File: config.mk
export PLATFORM = asap7
export DESIGN_NAME = bcd_bin_conv_seq
export DESIGN_NICKNAME = d
export VERILOG_FILES = /design/src/rtl/bcd_conv_pkg.sv /design/src/rtl/bcd_digit_adj.sv /design/src/rtl/bcd_bin_conv_seq.sv
export SDC_FILE = /design/constraint.sdc
export NUM_CORES = 1
export LEC_CHECK = 0
export ABC_AREA = 1
export BUFFER_PORTS_ARGS = -buffer_cell BUFx2_ASAP7_75t_R
export CORE_UTILIZATION = 45
export CORNER = BC
export DETAILED_ROUTE_END_ITERATION = 6
export HOLD_SLACK_MARGIN = 8.0
export PLACE_DENSITY = 0.68
export SLEW_MARGIN = 20
export SYNTH_ARGS = -nofsm -noshare
export SYNTH_HDL_FRONTEND = slang
export SYNTH_HIERARCHICAL = 1
export SYNTH_MINIMUM_KEEP_SIZE = 0
export SYNTH_SLANG_ARGS = --single-unit
File: constraint.sdc
# times in ps, capacitances in fF
create_clock -name clk -period 310 [get_ports clk]
set_clock_uncertainty 15 [all_clocks]
set_input_delay 62 -clock clk [delete_from_list [all_inputs] [get_ports clk]]
set_output_delay 62 -clock clk [all_outputs]
set_load 0.5 [all_outputs]
File: src/rtl/bcd_conv_pkg.sv
// Shared types and constants for the sequential BCD/binary converter.
package bcd_conv_pkg;

  typedef enum logic [1:0] {
    IDLE = 2'd0,
    RUN  = 2'd1,
    DONE = 2'd2
  } state_e;

  localparam logic MODE_BCD2BIN = 1'b0;
  localparam logic MODE_BIN2BCD = 1'b1;

  // 10**n, used to derive the largest operand representable in DIGITS digits.
  function automatic int pow10(input int n);
    int r;
    r = 1;
    for (int i = 0; i < n; i++) r = r * 10;
    return r;
  endfunction

endpackage

File: src/rtl/bcd_digit_adj.sv
// Single BCD digit corrector: -3 for digits >= 8 when decoding, +3 for digits >= 5 when encoding.
module bcd_digit_adj
  import bcd_conv_pkg::*;
(
  input  logic [3:0] digit_i,
  input  logic       mode_i,
  output logic [3:0] digit_o
);

  always_comb begin
    digit_o = digit_i;
    if (mode_i == MODE_BCD2BIN) begin
      if (digit_i >= 4'd8) digit_o = digit_i - 4'd3;
    end else begin
      if (digit_i >= 4'd5) digit_o = digit_i + 4'd3;
    end
  end

endmodule

File: src/rtl/bcd_bin_conv_seq.sv
// Bit-serial bidirectional BCD<->binary converter with valid/ready on both sides
// and an SN184-style active-low enable that blanks the output to all ones.
module bcd_bin_conv_seq
  import bcd_conv_pkg::*;
#(
  parameter int DIGITS = 2,
  parameter int BIN_W  = 7
) (
  input  logic                  clk,
  input  logic                  rst_n,
  input  logic                  g_n,
  input  logic                  mode,
  input  logic                  in_valid,
  output logic                  in_ready,
  input  logic [4*DIGITS-1:0]   din,
  output logic                  out_valid,
  input  logic                  out_ready,
  output logic [4*DIGITS-1:0]   dout,
  output logic                  err,
  output logic [1:0]            state_dbg
);

  // Handshakes: a transfer happens on a rising edge where valid && ready are both high;
  // the producer holds its payload stable while valid is high and ready is low.

  localparam int DW = 4 * DIGITS;
  localparam int CW = $clog2(BIN_W + 1);
  localparam int EW = (DW > BIN_W) ? DW : BIN_W;
  localparam logic [BIN_W-1:0] LIMIT = BIN_W'(pow10(DIGITS) - 1);

  state_e            state_q, state_d;
  logic              mode_q, mode_d;
  logic              err_q, err_d;
  logic [CW-1:0]     cnt_q, cnt_d;
  logic [DW-1:0]     bcd_q, bcd_d;
  logic [BIN_W-1:0]  bin_q, bin_d;

  logic [EW-1:0]     din_ext;
  logic              bcd_bad, bin_bad, operand_bad;
  logic [DW-1:0]     bcd_shr, adj_in, adj_out;
  logic [DW-1:0]     step_bcd;
  logic [BIN_W-1:0]  step_bin;
  logic [DW-1:0]     result;

  assign din_ext = EW'(din);

  always_comb begin
    bcd_bad = 1'b0;
    for (int i = 0; i < DIGITS; i++) begin
      if (din[4*i +: 4] > 4'd9) bcd_bad = 1'b1;
    end
  end

  assign bin_bad     = ((din_ext >> BIN_W) != '0) || (din_ext[BIN_W-1:0] > LIMIT);
  assign operand_bad = (mode == MODE_BCD2BIN) ? bcd_bad : bin_bad;

  // Decoding corrects after the right shift, encoding corrects before the left shift.
  assign bcd_shr = {1'b0, bcd_q[DW-1:1]};
  assign adj_in  = (mode_q == MODE_BIN2BCD) ? bcd_q : bcd_shr;

  for (genvar g = 0; g < DIGITS; g++) begin : g_adj
    bcd_digit_adj u_adj (
      .digit_i (adj_in[4*g +: 4]),
      .mode_i  (mode_q),
      .digit_o (adj_out[4*g +: 4])
    );
  end

  always_comb begin
    if (mode_q == MODE_BCD2BIN) begin
      step_bcd = adj_out;
      step_bin = {bcd_q[0], bin_q[BIN_W-1:1]};
    end else begin
      step_bcd = {adj_out[DW-2:0], bin_q[BIN_W-1]};
      step_bin = {bin_q[BIN_W-2:0], 1'b0};
    end
  end

  always_comb begin
    state_d = state_q;
    mode_d  = mode_q;
    err_d   = err_q;
    cnt_d   = cnt_q;
    bcd_d   = bcd_q;
    bin_d   = bin_q;
    case (state_q)
      IDLE: begin
        if (in_valid && in_ready) begin
          mode_d = mode;
          cnt_d  = '0;
          if (mode == MODE_BCD2BIN) begin
            bcd_d = din;
            bin_d = '0;
          end else begin
            bcd_d = '0;
            bin_d = din_ext[BIN_W-1:0];
          end
          err_d   = operand_bad;
          state_d = operand_bad ? DONE : RUN;
        end
      end
      RUN: begin
        cnt_d = cnt_q + CW'(1);
        bcd_d = step_bcd;
        bin_d = step_bin;
        if (cnt_q == CW'(BIN_W - 1)) state_d = DONE;
      end
      DONE: begin
        if (out_valid && out_ready) state_d = IDLE;
      end
      default: state_d = IDLE;
    endcase
  end

  always_ff @(posedge clk or negedge rst_n) begin
    if (!rst_n) begin
      state_q <= IDLE;
      mode_q  <= MODE_BCD2BIN;
      err_q   <= 1'b0;
      cnt_q   <= '0;
      bcd_q   <= '0;
      bin_q   <= '0;
    end else begin
      state_q <= state_d;
      mode_q  <= mode_d;
      err_q   <= err_d;
      cnt_q   <= cnt_d;
      bcd_q   <= bcd_d;
      bin_q   <= bin_d;
    end
  end

  assign result    = (mode_q == MODE_BIN2BCD) ? bcd_q : DW'(bin_q);
  assign in_ready  = (state_q == IDLE) && !g_n;
  assign out_valid = (state_q == DONE) && !g_n;
  assign err       = out_valid && err_q;
  assign dout      = (out_valid && !err_q) ? result : '1;
  assign state_dbg = state_q;

endmodule

; ---- Word-level counts from Yosys, hierarchy flattened
; Index checks and enable logic that the tools add are counted.
[totals]
ff_bits = 22
latchBits = 0
ram_bits = 0
rom_bits = 0
input_bits = 14
output_inout_bits = 13
wordCells = 65
memories = 0
[op_classes]
add_sub_neg = 5
multipliers = 0
n_div = 0
magnitude_cmp = 7
eq_ne = 6
shifts = 0
muxes = 27
n_bitwise = 0
reduce_logical = 14
[ops]
columns = op, n
row1 = 8-bit two-way mux, 6
row2 = 4-bit two-way mux, 6
row3 = 7-bit two-way mux, 3
row4 = 8-bit one-hot mux with 2 select lines, 1
row5 = 7-bit one-hot mux with 2 select lines, 1
row6 = 4-bit by 2-bit adder with 4-bit output (second input constant), 2
row7 = 4-bit by 3-bit >= comparator with 1-bit output (second input constant), 2
row8 = 4-bit >= comparator (second input constant), 2
row9 = 4-bit > comparator (second input constant), 2
row10 = 2-bit two-way mux, 4
row11 = 4-bit by 2-bit subtractor with 4-bit output (second input constant), 2
row12 = 7-bit > comparator (second input constant), 1
row13 = 1-bit logical AND, 6
row14 = 2-bit inequality test (second input constant), 3
row15 = 2-bit one-hot mux with 3 select lines, 1
row16 = 3-bit one-hot mux with 2 select lines, 1
row17 = 2-bit AND reduction, 2
row18 = 3-bit by 1-bit adder with 3-bit output (second input constant), 1
row19 = 3-bit == test (second input constant), 1
row20 = 1-bit two-way mux, 3
row21 = 3-bit two-way mux, 1
row22 = 3-bit AND reduction, 1
row23 = 2-bit by 1-bit == test with 1-bit output (second input constant), 1
row24 = 2-bit == test (second input constant), 1
row25 = 4 further kinds, 5

; ---- Logic depth before layout (Yosys ltp)
; Gate-level depths: netlist of the first run.
[logic_depth]
depth_word = 7
ltp_mapped = 13
mapped_depth_nobuf = 11

; ---- Cells and area by module
; Netlist of the first run, hierarchy kept.
[by_module_without_submodules]
columns = module, n_inst, cells_per_inst, area_per_inst_um2, seq_area_each_um2
row1 = bcd_bin_conv_seq, 1, 212, 25.661, 8.340
row2 = bcd_digit_adj, 2, 29, 2.945, 0.000

; ---- Least setup slack after synthesis of the first run
; OpenSTA, ideal clock, no wires.
[synth_path]
path_kind = register -> register
from = register mode_q
to = register bcd_q[5]
setup_time_ps = 15.0
t_arrival_ps = 235.6
required_ps = 280.0
slack_ps = 44.3
path_stages_with_launch = 14
path_buffers = 3
synth_period_minus_slack_ps = 265.7
cell_sequence = DFFASRHQNx1 > BUFx2 > BUFx2 > NOR2x1 > AO21x1 > BUFx6f > OAI21x1 > AND2x2 > OAI21x1 > NOR2x1 > AND2x2 > AO21x1 > AOI21x1 > AOI21x1
[synth_via]
elab_chain_len = 6
elab_cells_between_ends = 10
classes_between = add/sub: 2 / order compare: 2 / mux: 6
[synth_rtl]
columns = item, line
row1 = from (decl), bcd_bin_conv_seq.sv:32  ; logic mode_q, mode_d;
row2 = from (signal assigned), bcd_bin_conv_seq.sv:125  ; mode_q <= mode_d;
row3 = 8-bit two-way mux *, bcd_bin_conv_seq.sv:59  ; assign adj_in = (mode_q == MODE_BIN2BCD) ? bcd_q : bcd_shr;
row4 = via adj_in[4], bcd_bin_conv_seq.sv:40  ; logic [DW-1:0] bcd_shr, adj_in, adj_out;
row5 = "4-bit by 2-bit subtractor with 4-bit output, or another cell as far along", bcd_digit_adj.sv:13  ; if (digit_i >= 4'd8) digit_o = digit_i - 4'd3;
row6 = 4-bit two-way mux (on tied branches), "bcd_digit_adj.sv:13, bcd_digit_adj.sv:15"
row7 = 4-bit two-way mux *, bcd_digit_adj.sv:12  ; if (mode_i == MODE_BCD2BIN) begin
row8 = via adj_out[5], bcd_bin_conv_seq.sv:40
row9 = 8-bit two-way mux *, bcd_bin_conv_seq.sv:70  ; if (mode_q == MODE_BCD2BIN) begin
row10 = 8-bit one-hot mux with 2 select lines *, bcd_bin_conv_seq.sv:86  ; case (state_q)
row11 = to (signal assigned), bcd_bin_conv_seq.sv:121  ; bcd_q <= '0;
row12 = to (signal assigned), bcd_bin_conv_seq.sv:128  ; bcd_q <= bcd_d;
row13 = to (decl), bcd_bin_conv_seq.sv:35  ; logic [DW-1:0] bcd_q, bcd_d;
; The timed path passes the listed nets; every way through them passes the cells marked *.
; A chain may end at the register's enable or synchronous reset.

; ---- Final worst setup path of the first run
[layout_path]
from = register state_q[1], in the netlist state_dbg[1]
to = output port dout[4]
[layout_via]
elab_chain_len = 4
[layout_rtl]
columns = item, line
row1 = from (decl), bcd_bin_conv_seq.sv:31  ; state_e state_q, state_d;
row2 = from (signal assigned), bcd_bin_conv_seq.sv:124  ; state_q <= state_d;
row3 = 2-bit == test, bcd_bin_conv_seq.sv:135  ; assign out_valid = (state_q == DONE) && !g_n;
row4 = 1-bit logical AND, bcd_bin_conv_seq.sv:135
row5 = 1-bit logical AND, bcd_bin_conv_seq.sv:137  ; assign dout = (out_valid && !err_q) ? result : '1;
row6 = 8-bit two-way mux, bcd_bin_conv_seq.sv:137
row7 = to (decl), bcd_bin_conv_seq.sv:18  ; output logic [4*DIGITS-1:0] dout,
; Every way passes these cells.

==> impl_metrics.toml, run 1 <==
[global_route]
gr-total-overflow = 0
grt_max_degree = 26
grt_usage_pct = 7.05
grt_pass1_wl_um = 1010
grt_pass1_vias = 2275

[synth]
post_synth_num_cell_types = 25
synthCells = 270
synth_most_common_cell = "NOR2x1"
synth-seq-area-share_pct = 26.4
ys_top_cells_by_count = "49 x NOR2x1, 37 x AO21x1, 28 x AOI21x1"
synth_area_leader_cell = "DFFASRHQNx1"
synthTopCellsByArea = "DFFASRHQNx1 26%, NOR2x1 14%, AOI21x1 10%"
synth_ff_type = "DFFASRHQNx1"
synthArstFlopShare_pct = 100
ys_ff_latch = 22
syn_area_sq_um = 31.6
syn_area_per_cell_sq_um = 0.117
synth_top_cell_area_share_pct = 26.4
yosys_warnings = 34

[layout]
final_nets = 326
fillers = 394
fin_util_pct = 52.4
layout-drive-gt1-share_pct = 21.9
area_growth_pct = 11.9
diodes = 0

[placed_design]
place_congestion = 0.523
place_ws_ps = 44.9
port_buffers = 26
hpwl_um = 470

[worst_hold_path]
holdCritPathClass = "in -> async"

[worst_setup_path]
cp-end-kind = "output pin"
critPathKind = "reg -> out"
cp_num_buf_inv = 2
worstPathCellList = "INVx2 -> NAND2x2 -> NOR2x2 -> NAND2x1 -> AO21x1 -> AO21x1 -> BUFx2"
critPathTopFamily = "flip-flops"
critPathArrivalTime_ps = 217
cp-start-kind = "register"
crit_fanout = 7
crit_path_max_incr_delay_ps = 61
path_common_cell = "AO21x1"
crit_required_ps = 233
crit_slowest_cell = "DFFASRHQNx1"

[die]
core_area_sq_um = 67.4
ios = 27
fp.dieW_um = 10.4
rows = 30
die_area_sq_um = 108
die_h_um = 10.4
start_util_pct = 46.8

[run]
cap_violations = 0

[sta]
slew_headroom_pct = 63.4
worst_pin_slew_ps = 117
slew_viol_final = 0
period_minus_slack_ps = 294
rsz0062_at_grt = "false"
setup_viol = 0
fin_crit_sh_pct = 94.9
hold_viol_final = 0
final.setup.tns_ps = 0
max_freq_mhz = 3400
setup_slack_ps = 15.9

[clocking]
clkSlewWorstSetupHoldPaths_ps = 32
clk_latency_ps = 37
cts_repair_resize_count = 0
cts.htree.levels = 1
cts_tree = "built"
cts_root_buffer = "BUFx2"
clockBufferDepth = 2
cts.sinks = 22
cts_buffers = 3
cts_hold_buf = 0
postCtsSetupRepairBufs = 0

[routing]
antenna_left = 0
via_per_inst = 6.39
drc = 0
drt_first_pass_iters = 2
vias = 2371
wl_um = 597
routedWlPerCell_um = 1.61
drt_iter0_markers = 52

[power]
p_leak_nw = 18.0
p_per_area_nw_per_um2 = 32800
ir_drop_uv = 6200

[run_status]
status = "finished, final reports clean"
## worst reg2reg max path: stages, from the launching register on
cell and delay, ps:
DFFASRHQNx1 47, BUFx3 34, NOR2x1 24, AO21x1 32, OAI21x1 22, AND2x2 19
OAI21x1 8, NOR2x1 11, AND2x2 16, AO21x1 12, AOI21x1 9, AOI21x1 11
## registers in the layout, summed over array words and instances, names as in the netlist
register	cells
bin_q	7
cnt_q	3
mode_q	1
bcd_q	8
state_dbg	2
err_q	1
## cell usage in the layout (no fill, tap or decap), types with 2 or more instances in the layout
cell type    instances
OAI22x1              2
OAI21x1             20
INVx3                2
INVx2                5
AND3x1              10
AO21x1              37
NOR2x2               2
TIEHIx1             22
DFFASRHQNx1         22
BUFx2               29
OR5x1                5
BUFx3                5
OA21x2               4
XOR2x1               2
XOR2x2               2
AOI21x1             28
AOI22x1              4
INVx1               25
AND2x2              17
NAND2x1             15
NOR2x1              49
## metal layers
| metal | wire [um] | vias up | share of wire (%) | global-route usage, % |
|---|---|---|---|---|
| M7 | 0 | - | 0 | 0 |
| M5 | 22 | 0 | 3.7 | 2.13 |
| M6 | 0 | 0 | 0 | 0 |
| M3 | 304 | 90 | 51 | 14.8 |
| M4 | 32 | 23 | 5.4 | 1.26 |
| M1 | - | 946 | - | - |
| M2 | 238 | 1312 | 40 | 15.9 |
## layout make-up
class / instances / area (sq um) / area share, %
Multi-Input combinational cell: 200 / 20.0 / 56.7
Sequential cell: 22 / 8.34 / 23.6
Timing Repair Buffer: 32 / 2.48 / 7.02
Tap cell: 60 / 1.75 / 4.95
Inverter: 31 / 1.46 / 4.13
Tie cell: 22 / 0.962 / 2.73
Clock buffer: 3 / 0.219 / 0.619
Clock inverter: 1 / 0.0729 / 0.206
## stage by stage
stage / cell area (sq um) / total power [mW] / std cells / hold slack (ps)
floorplan: 32.5 / 1.07 / 291 / 29.5
global placement: 35.0 / 1.11 / 367 / 30.6
detailed placement: 35.0 / 1.11 / 367 / 31.3
CTS: 35.3 / 1.16 / 371 / 16.3
global route: 35.3 / 1.21 / 371 / 16.5
finish: 35.3 / 1.16 / 371 / 16.4
## where the power goes
| group | total [mW] | internal [mW] | switching, mW |
|---|---|---|---|
| combinational | 0.875 | 0.357 | 0.518 |
| clock | 0.0519 | 0.0152 | 0.0367 |
| sequential | 0.233 | 0.179 | 0.0533 |
## cell families (layout without fill, tap and decap cells)
kind of cell	after synthesis	count (layout)	share of synthesized area, %
AOI/OAI and AO/OA	95	95	32.1
xor gates and xnor gates	4	4	2.13
DFF	22	22	26.4
other	1	22	0.139
and+or+nand+nor	101	101	29.3
buffers and inverters	47	67	9.94
## worst paths after layout
path	cells past startpoint	startpoint	end	slack, ps
hold reg to reg	2	cnt_q[2]$_DFFE_PN0P_	cnt_q[2]$_DFFE_PN0P_	32
setup / recovery	7	state_dbg[1]$_DFFE_PN0P_	dout[4]	16
hold / removal	1	rst_n	bin_q[2]$_DFFE_PN0P_	16
setup reg to reg	11	mode_q$_DFFE_PN0P_	bcd_q[1]$_DFFE_PN0P_	38
max in group asynchronous	1	rst_n	bcd_q[5]$_DFFE_PN0P_	246
min in group clk	4	out_ready	state_dbg[1]$_DFFE_PN0P_	27
Note: power is estimated with default switching activity, not from simulation.
==> run 2, diff against run 1 <==
HOLD_SLACK_MARGIN = 2.0   (was 8.0)
PLACE_DENSITY = 0.7   (was 0.68)
clock period = 250 ps   (was 310 ps; I/O delays follow)
==> run 2 against run 1 <==
The run now ends with setup timing unresolved; sequential cell count unchanged; die area unchanged; final area up 7.3%; power up 38%; largest cell class unchanged; highest routed layer unchanged.
==> impl_metrics.toml, run 2 (synthesized netlist as in run 1, its figures left out) <==
[layout]
top_register = "bcd_q"
design_area_sq_um = 37.9
fin_cells = 389
final_nets = 345
largest_reg_flops = 8
layout-drive-gt1-share_pct = 30.1
fin_util_pct = 56.3
diodes = 0
top_regs = "bcd_q: 8 flops, bin_q: 7 flops, cnt_q: 3 flops"
final_common_cell = "NOR2x1"
area_growth_pct = 20.1
final_cell_mix = "42 x NOR2x1, 33 x AO21x1, 28 x AOI21x1, 27 x BUFx2, 24 x INVx1"

[die]
start_util_pct = 46.8
die_h_um = 10.4
ios = 27
core_area_sq_um = 67.4
die_area_sq_um = 108
fp.dieW_um = 10.4
rows = 30

[power]
p_leak_nw = 20.5
p_per_area_nw_per_um2 = 42100
ir_drop_uv = 7020
finalPower_mw = 1.60

[clocking]
cts.sinks = 22
cts_buffers = 3
cts_root_buffer = "BUFx2"
clk_latency_ps = 35
cts_hold_buf = 0
cts_tree = "built"
clockBufferDepth = 2
clkSlewWorstSetupHoldPaths_ps = 28
cts.htree.levels = 1

[routing]
via_per_inst = 6.35
drt_first_pass_iters = 4
topRoutingLayerUsed = "M5"
wl_m4_um = 44
antenna_left = 0
wl_m3_um = 324
drt_iter0_markers = 32
vias = 2471
drc = 0
wl_um = 624
routedWlPerCell_um = 1.60
m2_length_um = 236

[worst_setup_path]
crit_required_ps = 185
crit_start = "mode_q$_DFFE_PN0P_"
crit_end = "dout[2]"
critPathArrivalTime_ps = 186
critPathKind = "reg -> out"
r2r-start = "mode_q$_DFFE_PN0P_"
crit_path_max_incr_delay_ps = 50
crit_fanout = 6
crit_slowest_cell = "DFFASRHQNx1"
rr_endpoint = "bcd_q[1]$_DFFE_PN0P_"
reg2reg_setup_slack_ps = 2
worstPathCellList = "BUFx6f -> INVx6 -> BUFx12f -> NOR2x2 -> OR5x1 -> BUFx3"
cp-end-kind = "output pin"
ff2ff_path_depth = 12
cp-start-kind = "register"

[run_status]
violations = "setup timing"
status = "finished, violations left"

[sta]
rsz0062_at_grt = "true"
final.setup.tns_ps = -2.45
period_minus_slack_ps = 251
fin_hold_ws_ps = 6.96
slew_headroom_pct = 62.2
max_freq_mhz = 3980
setup_viol = 3
worst_pin_slew_ps = 121
hold_viol_final = 0
setup_slack_ps = -1.05
slew_viol_final = 0
fin_crit_sh_pct = 100

[worst_hold_path]
holdCritPathClass = "in -> async"

[global_route]
grt_usage_pct = 7.18
grt_pass1_wl_um = 1030
gr-total-overflow = 0
grt_pass1_vias = 2366
grt_max_degree = 23

[placed_design]
hpwl_um = 485
place_congestion = 0.544
dpl-instance-area_sq_um = 35.7
port_buffers = 26
place_ws_ps = 5.48
post-place-cells = 373

[run]
cap_violations = 0
==> run 2: changes by cell type in the layout (fill, tap and decap cells not counted) <==
cell and delta:
AO21x1 -4, AO21x2 +4, BUFx12f +1, BUFx2 -2, BUFx3 +16, BUFx4f +1
BUFx6f +3, INVx1 -1, INVx3 -1, INVx6 +1, NAND2x1 -1, NAND2x2 +1
NOR2x1 -7, NOR2x2 +7
==> run 2: area by class of cell <==
type	instances	area (sq um)
fillers	392	29.5
clock buffers	3	0.219
tie cells	22	0.962
repair buffers	51	4.55
well taps	60	1.75
multi-input cells	200	20.6
flip-flops and latches	22	8.34
inverters	31	1.53
==> run 2: worst max-delay path: cells and delay by family, from the launching register on <==
family	cells	cell delay [ps]
buffers and inverters	4	56
DFF	1	50
and+or+nand+nor	2	41
==> run 2: worst min path at each step <==
| stage | to | cells after the start | slack (ps) | startpoint |
|---|---|---|---|---|
| floorplan | bcd_q[0]$_DFFE_PN0P_ | 0 | 18 | rst_n |
| detailed placement | cnt_q[2]$_DFFE_PN0P_ | 2 | 31 | cnt_q[2]$_DFFE_PN0P_ |
| finish | cnt_q[1]$_DFFE_PN0P_ | 1 | 7 | rst_n |
| global route | cnt_q[1]$_DFFE_PN0P_ | 1 | 7 | rst_n |
| global placement | cnt_q[2]$_DFFE_PN0P_ | 2 | 31 | cnt_q[2]$_DFFE_PN0P_ |
| CTS | cnt_q[1]$_DFFE_PN0P_ | 1 | 7 | rst_n |
==> run 2: power by group <==
| part | internal [mW] | total (mW) | switching [mW] | leakage, nW |
|---|---|---|---|---|
| registers | 0.222 | 0.293 | 0.0708 | 2.52 |
| clock network | 0.0165 | 0.0569 | 0.0404 | 0.130 |
| logic | 0.553 | 1.25 | 0.692 | 17.8 |
==> run 2: per-layer routing <==
metal  vias to the layer above  track usage [%]
M7                           -                0
M6                           0                0
M5                           0             1.82
M4                          24             1.30
M3                         121             15.1
M2                        1342             16.4
M1                         984                -
==> run 2: timing repair <==
| action | in CTS | in global routing |
|---|---|---|
| resized for setup | 12 | 12 |
| hold endpoints to repair | 0 | 0 |
| setup buffers | 5 | 8 |
| gates cloned | 1 | 0 |
| pin swaps | 2 | 6 |
| endpoints found under the setup margin | 8 | 13 |
==> run 3, diff against run 2 <==
CORE_MARGIN = 1.2   (was not set)
==> run 3 against run 2 <==
The flow still finishes with violations (setup timing); global-route usage is essentially flat; die area grew 7.9%; critical path depth grew 6; critical endpoint is now bcd_q[3]$_DFFE_PN0P_; combinational power grew 3%; largest cell class unchanged; via count grew 3.1%; cell count grew 2.1%; sequential cell count is the same; power grew 2.3%; clock power grew 1%; utilization grew 0.71 points; routed wire length grew 6.6%; worst setup slack gained 0.40 ps.
==> impl_metrics.toml, run 3 (synthesized netlist as in run 1, its figures left out) <==
[run_status]
status = "finished, violations left"
violations = "setup timing"

[die]
ios = 27
start_util_pct = 46.8
rows = 30
die_area_sq_um = 116
core_area_sq_um = 67.4
die_h_um = 10.8
fp.dieW_um = 10.8

[clocking]
cts.sinks = 22
cts_tree = "built"
clockBufferDepth = 2
cts_buffers = 3
cts_root_buffer = "BUFx2"
clk_latency_ps = 35
clkSlewWorstSetupHoldPaths_ps = 28
cts.htree.levels = 1

[global_route]
globalRoutem4Util_pct = 1.25
grt_max_degree = 23
use_m3_pct = 15.7
grt_pass1_wl_um = 1090
gr-total-overflow = 0
busiest_layer = "M2"
grt_usage_pct = 7.22
grtUsagem2_pct = 16.0
grt_pass1_vias = 2389

[placed_design]
hpwl_um = 501
place_ws_ps = 3.73
post-place-cells = 376
port_buffers = 26
place_congestion = 0.538

[routing]
wl_m4_um = 57
wl_m3_um = 350
drc = 0
via_per_inst = 6.42
routedWlPerCell_um = 1.68
drt_iter0_markers = 50
drt_first_pass_iters = 4
antenna_left = 0
wl_um = 665
m2_length_um = 239
vias = 2548

[worst_setup_path]
rr_endpoint = "bcd_q[3]$_DFFE_PN0P_"
crit_fanout = 5
worstPathCellList = "BUFx6f -> BUFx6f -> BUFx4f -> AO21x2 -> INVx3 -> AO21x1 -> AND2x2 -> OAI21x1 -> BUFx3 -> NAND2x1 -> AOI22x1 -> AO21x1"
crit_start = "mode_q$_DFFE_PN0P_"
ff2ff_path_depth = 12
cp_num_buf_inv = 5
crit_required_ps = 258
critPathTopFamily = "compound AO/OA/AOI/OAI gates"
critPathKind = "reg -> reg"
critPathArrivalTime_ps = 259
cp-start-kind = "register"
crit_slowest_cell = "DFFASRHQNx1"
crit_end = "bcd_q[3]$_DFFE_PN0P_"
cp-end-kind = "register"
r2r-start = "mode_q$_DFFE_PN0P_"
crit_path_max_incr_delay_ps = 49
worst-path-stages = 12
reg2reg_setup_slack_ps = -0.6

[worst_hold_path]
holdCritPathClass = "in -> async"

[layout]
area_growth_pct = 21.7
top_register = "bcd_q"
final_nets = 353
diodes = 0
final_common_cell = "NOR2x1"
top_regs = "bcd_q: 8 flops, bin_q: 7 flops, cnt_q: 3 flops"
final_cell_mix = "44 x NOR2x1, 32 x AO21x1, 29 x BUFx3, 28 x AOI21x1, 28 x BUFx2"
layout-drive-gt1-share_pct = 31.2
fin_cells = 397
largest_reg_flops = 8

[sta]
slew_headroom_pct = 62.5
setup_viol = 1
slew_viol_final = 0
setup_slack_ps = -0.649
max_freq_mhz = 3990
hold_viol_final = 0
fin_crit_sh_pct = 100
rsz0062_at_grt = "true"
period_minus_slack_ps = 251
worst_pin_slew_ps = 120

[run]
cap_violations = 0

[power]
ir_drop_uv = 7500
p_per_area_nw_per_um2 = 42500
p_leak_nw = 20.8
run 3: cell types whose count changed in the layout (fill, tap and decap cells not counted):
cell and change:
NOR2x1 +2, BUFx2 +1, AO21x1 -1, BUFx3 +8
BUFx6f -1, INVx3 +1, NAND2x1 +1, NAND2x2 -1
NOR2x2 -2, INVx2 -1, AO21x2 +1
run 3: repair_timing:
item / CTS / global route
hold buffers: 0 / 0
pin swaps: 1 / 12
resized for setup: 12 / 10
setup endpoints to repair: 8 / 15
gates cloned: 2 / 0
setup buffers: 5 / 13
run 3: routing by layer:
metal  share of wire, %  vias up
M7                    0        -
M6                    0        0
M5                  2.9        0
M4                  8.6       25
M3                   53      138
M2                   36     1386
M1                    -      999
run 3: final cells by class:
type,count,area (sq um)
repair buffers,59,5.18
fillers,397,29.0
multi-input cells,200,20.4
flip-flops and latches,22,8.34
inverters,31,1.55
clock buffers,3,0.219
tie cells,22,0.962
well taps,60,1.75
run 3: worst reg2reg max path: cells and delay by family, from the launching register on:
| family | cells | stage delay, ps |
|---|---|---|
| AOI/OAI and AO/OA | 5 | 78 |
| buffers and inverters | 5 | 72 |
| DFF | 1 | 49 |
| and+or+nand+nor | 2 | 25 |
run 3: how the worst min path moves through the flow:
stage | from | end | slack (ps) | cells past startpoint
after CTS | rst_n | cnt_q[1]$_DFFE_PN0P_ | 6 | 1
after floorplan | rst_n | bcd_q[0]$_DFFE_PN0P_ | 18 | 0
after detailed placement | cnt_q[2]$_DFFE_PN0P_ | cnt_q[2]$_DFFE_PN0P_ | 31 | 2
after global routing | rst_n | cnt_q[1]$_DFFE_PN0P_ | 6 | 1
final | rst_n | cnt_q[1]$_DFFE_PN0P_ | 6 | 1
after global placement | cnt_q[2]$_DFFE_PN0P_ | cnt_q[2]$_DFFE_PN0P_ | 31 | 2
run 3: per-stage QoR:
stage / instance area (sq um) / utilization [%] / setup TNS, ps / hold WS [ps] / total power [mW]
floorplan: 32.6 / - / 0 / 18.1 / 1.33
global placement: 35.9 / 53.2 / 0 / 30.7 / 1.42
detailed placement: 35.9 / 53.2 / 0 / 31.2 / 1.43
CTS: 37.1 / 55.1 / -1.82 / 6.21 / 1.55
global route: 38.4 / 57.0 / -46.2 / 5.82 / 1.70
finish: 38.4 / 57.0 / -0.649 / 6.08 / 1.63
run 3: where the power goes:
part           internal [mW]  leakage, nW  switching, mW  total (mW)
Sequential             0.222         2.52         0.0659       0.288
Combinational          0.583         18.2          0.703        1.29
Clock                 0.0165        0.130         0.0412      0.0577
Total                  0.822         20.8          0.810        1.63
